<file path="config.mk">
export PLATFORM = asap7
export DESIGN_NAME = sw_event_encoder
export DESIGN_NICKNAME = d
export VERILOG_FILES = /design/src/rtl/sw_event_encoder.sv
export SDC_FILE = /design/constraint.sdc
export NUM_CORES = 1
export LEC_CHECK = 0
export BUFFER_PORTS_ARGS = -buffer_cell BUFx2_ASAP7_75t_R
export CORE_MARGIN = 1
export CORE_UTILIZATION = 40
export CORNER = TC
export DETAILED_ROUTE_END_ITERATION = 12
export SLEW_MARGIN = 40
export SYNTH_ARGS = -nofsm -noshare
export SYNTH_HDL_FRONTEND = slang
export SYNTH_SLANG_ARGS = --single-unit
</file>
<file path="constraint.sdc">
# times in ps, capacitances in fF
create_clock -name CLOCK_50 -period 520 [get_ports CLOCK_50]
set_input_delay 104 -clock CLOCK_50 [delete_from_list [all_inputs] [get_ports CLOCK_50]]
set_output_delay 104 -clock CLOCK_50 [all_outputs]
set_load 2 [all_outputs]
</file>
<file path="src/rtl/sw_event_encoder.sv">
// sw_event_encoder
//   Conditions the four raw request switches for the queue-state FSM.
//   Each switch is synchronised, qualified by a minimum hold time, and
//   every qualified release becomes one event. Events are handed to the
//   consumer one at a time over a valid/ready handshake. Higher switch
//   index wins when several events are pending.
//
// Ports
//   CLOCK_50  in   system clock, rising edge
//   rst       in   synchronous active-high reset
//   sw_in     in   [3] drive(-8), [2] +12, [1] +8, [0] +4; raw async levels
//   ev_ready  in   consumer accepts an event this cycle
//   ev_valid  out  ev_code holds a pending event
//   ev_code   out  index of the event's switch
//   ev_drop   out  one-cycle pulse: at least one event lost
//   drop_cnt  out  saturating count of drop cycles
module sw_event_encoder #(
  parameter int unsigned HOLD_CYCLES = 1000
) (
  input  logic       CLOCK_50,
  input  logic       rst,
  input  logic [3:0] sw_in,
  input  logic       ev_ready,
  output logic       ev_valid,
  output logic [1:0] ev_code,
  output logic       ev_drop,
  output logic [7:0] drop_cnt
);

  localparam int unsigned CntW = $clog2(HOLD_CYCLES + 1);
  localparam logic [CntW-1:0] CntMax = CntW'(HOLD_CYCLES);

  typedef enum logic [1:0] {StIdle, StHeld, StFire} ch_state_e;

  logic [3:0] sync1_q;
  logic [3:0] s_q;
  logic [3:0] fire;

  logic [3:0] pend_q, pend_d;
  logic [3:0] clr;
  logic [3:0] drop_vec;
  logic [1:0] hi_idx;
  logic       load;

  logic       ev_valid_q;
  logic [1:0] ev_code_q;
  logic       ev_drop_q;
  logic [7:0] drop_cnt_q;

  // Two-flop synchroniser per switch.
  always_ff @(posedge CLOCK_50) begin
    if (rst) begin
      sync1_q <= '0;
      s_q     <= '0;
    end else begin
      sync1_q <= sw_in;
      s_q     <= sync1_q;
    end
  end

  // Per-channel hold qualifier.
  for (genvar i = 0; i < 4; i++) begin : g_ch
    ch_state_e       state_q;
    logic [CntW-1:0] cnt_q;

    always_ff @(posedge CLOCK_50) begin
      if (rst) begin
        state_q <= StIdle;
        cnt_q   <= '0;
      end else begin
        unique case (state_q)
          StIdle: begin
            if (s_q[i]) begin
              state_q <= StHeld;
              cnt_q   <= CntW'(1);
            end
          end
          StHeld: begin
            if (s_q[i]) begin
              if (cnt_q != CntMax) cnt_q <= cnt_q + 1'b1;
            end else if (cnt_q == CntMax) begin
              state_q <= StFire;
            end else begin
              // Released too early: press is discarded.
              state_q <= StIdle;
              cnt_q   <= '0;
            end
          end
          StFire: begin
            // Switch level ignored here; a still-high level restarts from idle.
            state_q <= StIdle;
            cnt_q   <= '0;
          end
          default: begin
            state_q <= StIdle;
            cnt_q   <= '0;
          end
        endcase
      end
    end

    assign fire[i] = (state_q == StFire);
  end

  // Pending flags and output-slot arbitration.
  always_comb begin
    load = !ev_valid_q || ev_ready;

    hi_idx = 2'd0;
    if (pend_q[3])      hi_idx = 2'd3;
    else if (pend_q[2]) hi_idx = 2'd2;
    else if (pend_q[1]) hi_idx = 2'd1;
    else                hi_idx = 2'd0;

    clr = '0;
    if (load && (|pend_q)) clr = 4'b0001 << hi_idx;

    // A fire onto an occupied flag that is not draining this cycle is lost.
    drop_vec = fire & pend_q & ~clr;
    // Set beats clear on the same bit: the new event stays pending.
    pend_d   = (pend_q & ~clr) | fire;
  end

  always_ff @(posedge CLOCK_50) begin
    if (rst) begin
      pend_q     <= '0;
      ev_valid_q <= 1'b0;
      ev_code_q  <= 2'd0;
      ev_drop_q  <= 1'b0;
      drop_cnt_q <= 8'd0;
    end else begin
      pend_q <= pend_d;
      if (load) begin
        if (|pend_q) begin
          ev_valid_q <= 1'b1;
          ev_code_q  <= hi_idx;
        end else begin
          ev_valid_q <= 1'b0;
        end
      end
      ev_drop_q <= |drop_vec;
      if ((|drop_vec) && (drop_cnt_q != 8'hFF)) drop_cnt_q <= drop_cnt_q + 8'd1;
    end
  end

  assign ev_valid = ev_valid_q;
  assign ev_code  = ev_code_q;
  assign ev_drop  = ev_drop_q;
  assign drop_cnt = drop_cnt_q;

endmodule
</file>
# After elaboration in Yosys (flattened, before gate mapping)
# Index checks and enable logic that the tools add are counted.
dict set report totals {
  ff_bits 72
  input_bits 7
  output_inout_bits 12
  elab_cells 119
}
dict set report op_classes {
  add_sub_neg 5
  eq_ne 33
  shifts 1
  mux 41
  bitwise 5
  reduce_logical 19
}
# operator count
set op_table {}
lappend op_table {{2-to-1 mux 10 bit} 16}
lappend op_table {{case mux 10 bit (2 select lines)} 4}
lappend op_table {{adder 10 x 1 -> 10 bit, second input constant} 4}
lappend op_table {{== test 10 bit, second input constant} 4}
lappend op_table {{!= test 10 bit, second input constant} 4}
lappend op_table {{2-to-1 mux 2 bit} 14}
lappend op_table {{!= test 3 bit, second input constant} 8}
lappend op_table {{!= test 2 bit, second input constant} 8}
lappend op_table {{case mux 2 bit (2 select lines)} 4}
lappend op_table {{bitwise AND 4 bit} 3}
lappend op_table {{AND reduction 3 bit} 4}
lappend op_table {{AND reduction 2 bit} 5}
lappend op_table {{adder 8 x 1 -> 8 bit, second input constant} 1}
lappend op_table {{== test 2 x 1 -> 1 bit, second input constant} 4}
lappend op_table {{== test 2 bit, second input constant} 4}
lappend op_table {{logical NOT 2 bit} 4}
lappend op_table {{!= test 8 bit, second input constant} 1}
lappend op_table {{OR reduction 4 bit} 2}
lappend op_table {{2-to-1 mux 4 bit} 1}
lappend op_table {{inverter 4 bit} 1}
lappend op_table {{OR 4 bit} 1}
lappend op_table {{<< shifter 1 x 2 -> 4 bit, first input constant} 1}
lappend op_table {{logical AND 1 bit} 2}
lappend op_table {{2-to-1 mux 1 bit} 2}
lappend op_table {{other kinds (2)} 2}

# Logic depth before layout (Yosys ltp)
# Gate-level depths: netlist (run 1).
dict set report logic_depth {
  word_depth 9
  mapped_depth 7
  ltp_nobuf 5
}

# Least setup slack after synthesis (run 1)
# OpenSTA, ideal clock, no wires.
dict set report synth_path {
  kind {input port to flip-flop}
  start {input ev_ready}
  end {register drop_cnt_q[6] (netlist: drop_cnt[6])}
  setup_ps 20.5
  t_arrival_ps 269.5
  t_required_ps 499.5
  path_slack_ps 230.0
  path_stages 6
  path_buffers 1
  cell_sequence {OA211x2 > OR4x1 > AND3x2 > BUFx12f > NAND3x2 > AND4x2}
}
dict set report synth_between {
  elab_chain_len 7
}
# element line_no
set synth_lines {}
lappend synth_lines {{from (decl)} 23} ;# input logic ev_ready,
lappend synth_lines {{logical OR 1 bit} 107} ;# load = !ev_valid_q || ev_ready;
lappend synth_lines {{logical AND 1 bit} 116} ;# if (load && (|pend_q)) clr = 4'b0001 << hi_idx;
lappend synth_lines {{2-to-1 mux 4 bit} 116}
lappend synth_lines {{inverter 4 bit} 119} ;# drop_vec = fire & pend_q & ~clr;
lappend synth_lines {{bitwise AND 4 bit} 119}
lappend synth_lines {{OR reduction 4 bit} 142} ;# if ((|drop_vec) && (drop_cnt_q != 8'hFF)) drop_cnt_q <= drop_cnt_q + 8'd1;
lappend synth_lines {{logical AND 1 bit} 142}
lappend synth_lines {{to (signal assigned)} 142}
lappend synth_lines {{to (decl)} 48} ;# logic [7:0] drop_cnt_q;
# No other way between the ends.
# A chain may end at the register's enable or synchronous reset.

# Worst setup path in the final report (run 1)
dict set report layout_path {
  start {register drop_cnt_q[0] (netlist: drop_cnt[0])}
  end {output drop_cnt[0]}
}
# element line_no
set layout_rtl {}
lappend layout_rtl {{to (decl)} 27} ;# output logic [7:0] drop_cnt
# No word-level cell between the ends.

==> results of run 1 <==
routing by layer:
metal  up-vias  wire length [microns]  part of all wire
M1        1452                      -                 -
M2        1870                    350              0.43
M3         125                    396              0.49
M4          28                     41             0.050
M5           0                     26             0.032
M6           0                      0                 0
M7           -                      0                 0
Yosys cell counts, types with 6 or more instances:
library cell and number:
DFFHQNx1 72, INVx1 52, AND3x1 36, AO21x1 28
OR3x1 27, OR4x1 24, NOR2x1 23, NAND2x1 22
AND2x2 17, OR2x2 16, AOI21x1 10, BUFx2 10
OAI21x1 8, OA211x2 7, OR5x1 6
cell type report:
class                           count  area share
Clock buffer                       14      0.0263
Clock inverter                      2     0.00263
Inverter                           52      0.0412
Multi-Input combinational cell    267       0.484
Sequential cell                    72       0.378
Tap cell                           82      0.0431
Timing Repair Buffer               19      0.0252
worst max-delay path by stage:
stage,endpoint,depth (start not counted)
after global placement,drop_cnt[6]$_SDFFE_PP0P_,6
after global routing,drop_cnt[0],2
after detailed placement,drop_cnt[6]$_SDFFE_PP0P_,6
after CTS,drop_cnt[0],2
after floorplan,drop_cnt[6]$_SDFFE_PP0P_,6
final,drop_cnt[0],2
stage by stage:
| step | area (sq um) | hold slack (ps) | total power [W] |
|---|---|---|---|
| global placement | 53.9 | 49.0 | 0.000193 |
| finish | 55.5 | 46.4 | 0.000291 |
| detailed placement | 53.9 | 49.1 | 0.000193 |
| CTS | 55.5 | 47.5 | 0.000294 |
| floorplan | 51.5 | 48.9 | 0.000189 |
| global route | 55.5 | 48.1 | 0.000300 |
flip-flops by register name, summed over array words and instances (netlist names):
name / flops
g_ch.cnt_q: 40
drop_cnt: 8
g_ch.state_q: 8
pend_q: 4
s_q: 4
sync1_q: 4
ev_code: 2
ev_drop: 1
ev_valid: 1
power by group through the flow:
stage	clock, W	sequential (W)	combinational [W]
detailed placement	0	0.000175	0.0000172
CTS	0.000108	0.000168	0.0000173
global placement	0	0.000175	0.0000172
global route	0.000113	0.000169	0.0000182
floorplan	0	0.000175	0.0000144
finish	0.000106	0.000168	0.0000171
cell families (layout without fill, tap and decap cells):
kind of cell | after synthesis | in the layout | synth area share
simple gates | 189 | 189 | 0.345
flops | 72 | 72 | 0.408
compound gates | 74 | 74 | 0.164
buf+inv | 66 | 87 | 0.0703
xor+xnor | 4 | 4 | 0.0127
placed cells by master (no fill, tap or decap), drive strengths merged:
master	instances
AOI221	3
AO21	28
OA211	7
NAND3	2
OR2	16
DFFHQN	72
NOR2	23
OA21	5
NAND2	23
AO221	1
AND5	5
AOI211	4
OR3	27
BUF	33
AND2	17
OA33	1
XOR2	1
XNOR2	3
AO32	1
INV	54
OAI21	8
AO22	1
AND3	37
OR4	24
OR5	6
AOI21	10
OAI22	5
AND4	9
critical path: stages (launching register included):
cell      delay (ps)
DFFHQNx1          78
INVx1             28
BUFx2             29
==> impl_metrics.ini, run 1 <==
[grt]
gr-total-overflow = 0
grt_max_degree = 34
grt_use_m2 = 0.134
grt_pass1_wl_microns = 1410
use_m4 = 0.0186
use_m3 = 0.115
grt_usage = 0.0599
grt-busiest-layer = M2
grt_pass1_vias = 3228

[cells_and_area]
nFillCells = 654
antennaDiodeCount = 0
nNetsFinal = 428
multiInputGateArea_sq_um = 26.9
syn2layout_area_growth_pct = 7.90
final_util = 0.445
drive_gt1_frac = 0.216
seqCellArea_sq_um = 21.0
instances_no_fill = 508

[setup_path]
cp-start-kind = register
worstSetupEndpointType = output port
r2r_cells = 5
regToRegSetupSlack_ps = 227
crit_type = reg2out
cp.required_ps = 416
crit_start = drop_cnt[0]$_SDFFE_PP0P_
r2r-end = drop_cnt[6]$_SDFFE_PP0P_
crit_arrival_ps = 201
rr_startpoint = pend_q[3]$_SDFF_PP0_
cp_max_fo = 7

[floorplan]
core-area_sq_um = 125
pin_count = 19
fp.dieH_microns = 13.3
rows = 41
start_util = 0.412
die_w_microns = 13.3
die-area_sq_um = 178

[clocking]
cts_buffers = 9
cts-root-buf = BUFx4
postCtsSetupBuffers = 0
path_clk_slew_ps = 22
holdBufCountCts = 0
cts_max_level = 3
cts_resized = 0
cts_tree = done
cts_num_sinks = 72
insertion_delay_ps = 63
clockBufferDepth = 2

[yosys]
yosys.cell_types.count = 37
synth-seq-cells = 72
ys_top_cells_by_area = DFFHQNx1 41%, AND3x1 6.1%, AO21x1 4.8%
synth_area_sq_um = 51.5
syn_nets = 412
postSynthAreaPerCell_sq_um = 0.127
synth_area_leader_cell = DFFHQNx1
ys_warn_count = 1
async_reset_ff_frac = 0
seq_area_frac_synth = 0.408
synth_top_cell_area_share = 0.408
synth-main-ff-cell = DFFHQNx1
netlist_instances = 405

[power]
power_frac_seq = 0.578
cellLeakagePower_nw = 48.7
ir_worst_vdd_mv = 2.17
pwr-share-comb = 0.059
clockPowerShare = 0.363
p_int_w = 0.000222
power.switching_fraction = 0.237
powerDensity_nw_per_um2 = 5240
p_switching_w = 0.0000689

[placed_design]
port_buffers = 18
dp.cells = 492
gp_congestion = 0.506
post-place-ws_ps = 195
hpwl_microns = 564

[routing]
drtAntennaViolNets = 0
num_vias = 3475
firstDrtPassIters = 2
viasPerCell = 6.84
drc_errors = 0
routedWlPerCell_microns = 1.60
drt_iter0_drc = 122
drt_wl_total_microns = 815

[timing]
hold_viol = 0
drv_slew = 0
setup_viol = 0
setup_slack_ps = 215
skew_ps = 4.03
clock.fmax_mhz = 3280
rsz0062_at_grt = false
post-route-period-util = 0.586
period_minus_slack_ps = 305
tns_ps = 0
tightestPinTransition_ps = 122
slew_headroom = 0.620

[outcome]
outcome = finished, final reports clean

[worst_hold_path]
min_path_cells = 1
hold_class = reg2reg
hold_end = s_q[0]$_SDFF_PP0_
hp-start = sync1_q[0]$_SDFF_PP0_

[run]
drv_cap = 0
(Power assumes the default switching activity.)
==> run 2: changes to the inputs <==
==> constraint.sdc (replaced) <==
# times in ps, capacitances in fF
create_clock -name CLOCK_50 -period 260 [get_ports CLOCK_50]
set_input_delay 52 -clock CLOCK_50 [delete_from_list [all_inputs] [get_ports CLOCK_50]]
set_output_delay 52 -clock CLOCK_50 [all_outputs]
set_load 2 [all_outputs]
==> run 2 against run 1 <==
Clock skew down 0.72 ps; final cell count up 12%; critical endpoint is now g_ch[2].cnt_q[9]$_SDFFE_PP0P_; die area unchanged; utilization up 4.5 points; sequential share of layout area down 3.5 points.
==> impl_metrics.ini, run 2 (synthesis results as in run 1) <==
[floorplan]
rows = 41
start_util = 0.412
core-area_sq_um = 125
die-area_sq_um = 178
pin_count = 19
die_w_microns = 13.3
fp.dieH_microns = 13.3

[power]
pwr-share-comb = 0.076
power_frac_seq = 0.581
cellLeakagePower_nw = 61.2
ir_worst_vdd_mv = 3.92
power.switching_fraction = 0.233
p_switching_w = 0.000134
powerDensity_nw_per_um2 = 9430
clockPowerShare = 0.343
p_int_w = 0.000442
total_power_w = 0.000577

[cells_and_area]
nFillCells = 643
syn2layout_area_growth_pct = 18.9
instances_no_fill = 570
drive_gt1_frac = 0.314
nNetsFinal = 491
antennaDiodeCount = 0
mostFrequentLayoutCell = DFFHQNx1
largest_reg_flops = 40
regMostFlops = g_ch.cnt_q
layout_common_cells = 72 x DFFHQNx1, 59 x BUFx3, 52 x INVx1, 36 x AND3x1, 28 x AO21x1

[setup_path]
critPathMostFrequentCell = OR4x1
cp.required_ps = 319
path_delay_family = simple AND/OR/NAND/NOR gates
cp.depth = 5
critPathBufInv = 0
r2r_cells = 5
cp-start-kind = register
crit_chain = OR4x1 -> OR4x1 -> OR4x1 -> XNOR2x1 -> AND2x2
worstSetupEndpointType = register
crit_type = reg2reg
crit_arrival_ps = 312
crit_slowest_cell = DFFHQNx1
critical-path-max-stage-delay_ps = 64
cp_max_fo = 5

[placed_design]
gp_congestion = 0.507
post-place-ws_ps = 0.344
dp.cells = 548
hpwl_microns = 643
port_buffers = 18

[timing]
setup_viol = 0
slew_headroom = 0.813
setup_slack_ps = 7.31
hold_viol = 0
hold_ws_ps = 6.35
period_minus_slack_ps = 253
skew_ps = 3.31
tightestPinTransition_ps = 59.9
clock.fmax_mhz = 3960
post-route-period-util = 0.972
drv_slew = 0

[outcome]
outcome = finished, final reports clean

[clocking]
cts_tree = done
insertion_delay_ps = 63
cts_buffers = 9
path_clk_slew_ps = 21
cts_max_level = 3
cts_num_sinks = 72
cts-root-buf = BUFx4
clockBufferDepth = 2

[routing]
drt_wl_total_microns = 870
m2Wirelength_microns = 374
firstDrtPassIters = 4
top_layer_used = M5
num_vias = 3681
routedWlPerCell_microns = 1.53
viasPerCell = 6.46
wl_m3_microns = 419
drt_iter0_drc = 112
drtAntennaViolNets = 0
drc_errors = 0
m4_length_microns = 50

[grt]
grt_max_degree = 31
grt_pass1_wl_microns = 1470
gr-total-overflow = 0
grt_pass1_vias = 3510
grt_usage = 0.0627

[worst_hold_path]
hold_class = in2reg
min_path_cells = 2

[run]
drv_cap = 0
## run 2: area by class of cell
class / count / area [sq um] / area share
clock buffer: 15 / 1.44 / 0.0236
inverter: 52 / 2.27 / 0.0372
multi-input combinational: 267 / 26.9 / 0.440
sequential: 72 / 21.0 / 0.343
tap: 82 / 2.39 / 0.0391
timing repair buffer: 82 / 7.13 / 0.117
## run 2: final timing paths
kind / startpoint / to / slack, ps
max: g_ch[2].cnt_q[1]$_SDFFE_PP0P_ / g_ch[2].cnt_q[9]$_SDFFE_PP0P_ / 7
min: sw_in[2] / sync1_q[2]$_SDFF_PP0_ / 6
max reg2reg: g_ch[2].cnt_q[1]$_SDFFE_PP0P_ / g_ch[2].cnt_q[9]$_SDFFE_PP0P_ / 7
min reg2reg: sync1_q[3]$_SDFF_PP0_ / s_q[3]$_SDFF_PP0_ / 47
## run 2: metrics by stage
stage / utilization / instance area [sq um] / TNS (ps)
detailed placement: 0.473 / 59.0 / 0
global route: 0.490 / 61.2 / -0.00488
finish: 0.490 / 61.2 / 0
CTS: 0.485 / 60.6 / 0
floorplan: - / 51.5 / -12.0
global placement: 0.473 / 59.0 / 0
## run 2: power groups by stage
stage | Clock, W | Sequential [W] | Combinational, W
2_1_floorplan | 0 | 0.000350 | 0.0000288
3_3_place_gp | 0 | 0.000348 | 0.0000435
3_5_place_dp | 0 | 0.000349 | 0.0000435
4_1_cts | 0.000203 | 0.000335 | 0.0000436
5_1_grt | 0.000213 | 0.000335 | 0.0000464
6_report | 0.000198 | 0.000335 | 0.0000438
## run 2: layer usage
metal,GRT usage,vias up
M2,0.141,1968
M6,0,0
M7,0,-
M5,0.0262,0
M1,-,1575
M4,0.0206,25
M3,0.121,113
## run 2: timing repair
action | in CTS | in global routing
pin swaps | 0 | 3
hold buffers | 0 | 1
endpoints found under the setup margin | 2 | 4
gates resized for setup | 1 | 0
endpoints found under the hold margin | 0 | 1
setup buffers | 0 | 6
==> run 3: changes to the inputs <==
--- a/config.mk
+++ b/config.mk
@@ -6,10 +6,13 @@
 export NUM_CORES = 1
 export LEC_CHECK = 0
 export BUFFER_PORTS_ARGS = -buffer_cell BUFx2_ASAP7_75t_R
+export CELL_PAD_IN_SITES_DETAIL_PLACEMENT = 1
+export CELL_PAD_IN_SITES_GLOBAL_PLACEMENT = 1
 export CORE_MARGIN = 1
 export CORE_UTILIZATION = 40
 export CORNER = TC
 export DETAILED_ROUTE_END_ITERATION = 12
+export PLACE_DENSITY_LB_ADDON = 0.1
 export SLEW_MARGIN = 40
 export SYNTH_ARGS = -nofsm -noshare
 export SYNTH_HDL_FRONTEND = slang
==> run 3 against run 2 <==
Non-clock buffer count decreased by 5; critical path depth increased by 1; combinational power about the same; largest cell class unchanged; total power increased by 0.64%; register-to-register slack about the same; critical path type unchanged; count of clock-buffer cells in the layout decreased by 2; critical endpoint is now drop_cnt[0]$_SDFFE_PP0P_.
==> impl_metrics.ini, run 3 (synthesis results as in run 1) <==
[power]
cellLeakagePower_nw = 60.7
ir_worst_vdd_mv = 5.10
powerDensity_nw_per_um2 = 9550

[setup_path]
cp-start-kind = register
worstSetupEndpointType = register
cp.required_ps = 318
critPathBufInv = 1
crit_arrival_ps = 311
crit_chain = OA211x2 -> OR4x1 -> AND3x2 -> BUFx3 -> AND4x2 -> OR3x1
crit_slowest_cell = DFFHQNx1
regToRegSetupSlack_ps = 7
crit_type = reg2reg
path_delay_family = simple AND/OR/NAND/NOR gates
critical-path-max-stage-delay_ps = 58
cp_max_fo = 6

[clocking]
clockBufferDepth = 2
insertion_delay_ps = 62
cts_buffers = 9
cts_tree = done
holdBufCountCts = 0
cts_num_sinks = 72
cts-root-buf = BUFx4
path_clk_slew_ps = 21
cts_max_level = 3

[cells_and_area]
instances_no_fill = 563
syn2layout_area_growth_pct = 18.0
mostFrequentLayoutCell = DFFHQNx1
stdcell_area_sq_um = 60.8
antennaDiodeCount = 0
drive_gt1_frac = 0.306
largest_reg_flops = 40
nNetsFinal = 486
regMostFlops = g_ch.cnt_q
layout_common_cells = 72 x DFFHQNx1, 54 x BUFx3, 51 x INVx1, 36 x AND3x1, 28 x AO21x1
final_util = 0.486

[grt]
grt_usage = 0.0694
use_m3 = 0.148
grt_max_degree = 34
grt-busiest-layer = M3
grt_use_m2 = 0.146
gr-total-overflow = 0
use_m4 = 0.0188
grt_pass1_vias = 3767
grt_pass1_wl_microns = 1630

[timing]
post-route-period-util = 0.972
skew_ps = 3.69
drv_slew = 0
period_minus_slack_ps = 253
rsz0062_at_grt = false
slew_headroom = 0.790
setup_viol = 0
tightestPinTransition_ps = 67.2
tns_ps = 0
hold_viol = 0
clock.fmax_mhz = 3960

[placed_design]
hpwl_microns = 725
port_buffers = 18
gp_congestion = 0.509
dpl_cell_area_sq_um = 58.9
dp.cells = 546

[routing]
firstDrtPassIters = 3
num_vias = 3733
viasPerCell = 6.63
drtAntennaViolNets = 0
drt_iter0_drc = 84
drc_errors = 0
drt_wl_total_microns = 967
routedWlPerCell_microns = 1.72

[floorplan]
fp.dieH_microns = 13.3
start_util = 0.412
rows = 41
core-area_sq_um = 125
die-area_sq_um = 178
die_w_microns = 13.3
pin_count = 19

[run]
drv_cap = 0

[worst_hold_path]
hold_class = in2reg

[outcome]
outcome = finished, final reports clean
run 3: changes by cell type in the layout (fill, tap and decap cells not counted):
cell,previous run,this run
BUFx3,59,54
BUFx2,23,19
BUFx10,0,1
BUFx6f,4,5
INVx1,52,51
INVx2,0,1
OR2x4,0,1
OR2x6,1,0
run 3: stage by stage:
stage | power [W] | worst slack [ps] | hold slack, ps
final | 0.000580 | 7.20 | 6.82
after global routing | 0.000598 | 0.339 | 0.989
after CTS | 0.000585 | 0.00799 | 4.08
after detailed placement | 0.000392 | -2.26 | 50.0
after global placement | 0.000392 | 1.95 | 48.9
after floorplan | 0.000379 | -7.62 | 48.9
run 3: final cells by class:
class | count | area (sq um)
well taps | 82 | 2.39
inverters | 52 | 2.29
flip-flops and latches | 72 | 21.0
multi-input cells | 267 | 26.9
clock buffers | 13 | 1.43
repair buffers | 77 | 6.77
fillers | 832 | 64.2
run 3: metal layers:
| layer | share of wire | wire (microns) |
|---|---|---|
| M2 | 0.42 | 404 |
| M3 | 0.52 | 502 |
| M4 | 0.040 | 39 |
| M5 | 0.023 | 22 |
| M6 | 0 | 0 |
| M7 | 0 | 0 |
run 3: worst reg2reg max path, stage by stage, from the launching register on:
cell	delay (ps)
DFFHQNx1	58
OA211x2	46
OR4x1	39
AND3x2	29
BUFx3	29
AND4x2	22
OR3x1	28
run 3: where the power goes:
| group | internal, W | switching (W) | leakage (nW) | total (W) |
|---|---|---|---|---|
| combinational | 0.0000194 | 0.0000240 | 43.1 | 0.0000435 |
| sequential | 0.000332 | 0.00000376 | 15.8 | 0.000335 |
| clock | 0.0000960 | 0.000105 | 1.72 | 0.000201 |
| total | 0.000447 | 0.000133 | 60.7 | 0.000580 |
run 3: final timing paths:
check / from / endpoint / cells after the start
setup / recovery: pend_q[3]$_SDFF_PP0_ / drop_cnt[0]$_SDFFE_PP0P_ / 6
setup reg to reg: pend_q[3]$_SDFF_PP0_ / drop_cnt[0]$_SDFFE_PP0P_ / 6
hold reg to reg: sync1_q[0]$_SDFF_PP0_ / s_q[0]$_SDFF_PP0_ / 1
hold / removal: sw_in[0] / sync1_q[0]$_SDFF_PP0_ / 2
run 3: timing repair:
item / 4_1_cts / 5_1_grt
endpoints found under the setup margin: 0 / 6
setup buffers: 0 / 4
gates resized for setup: 0 / 2
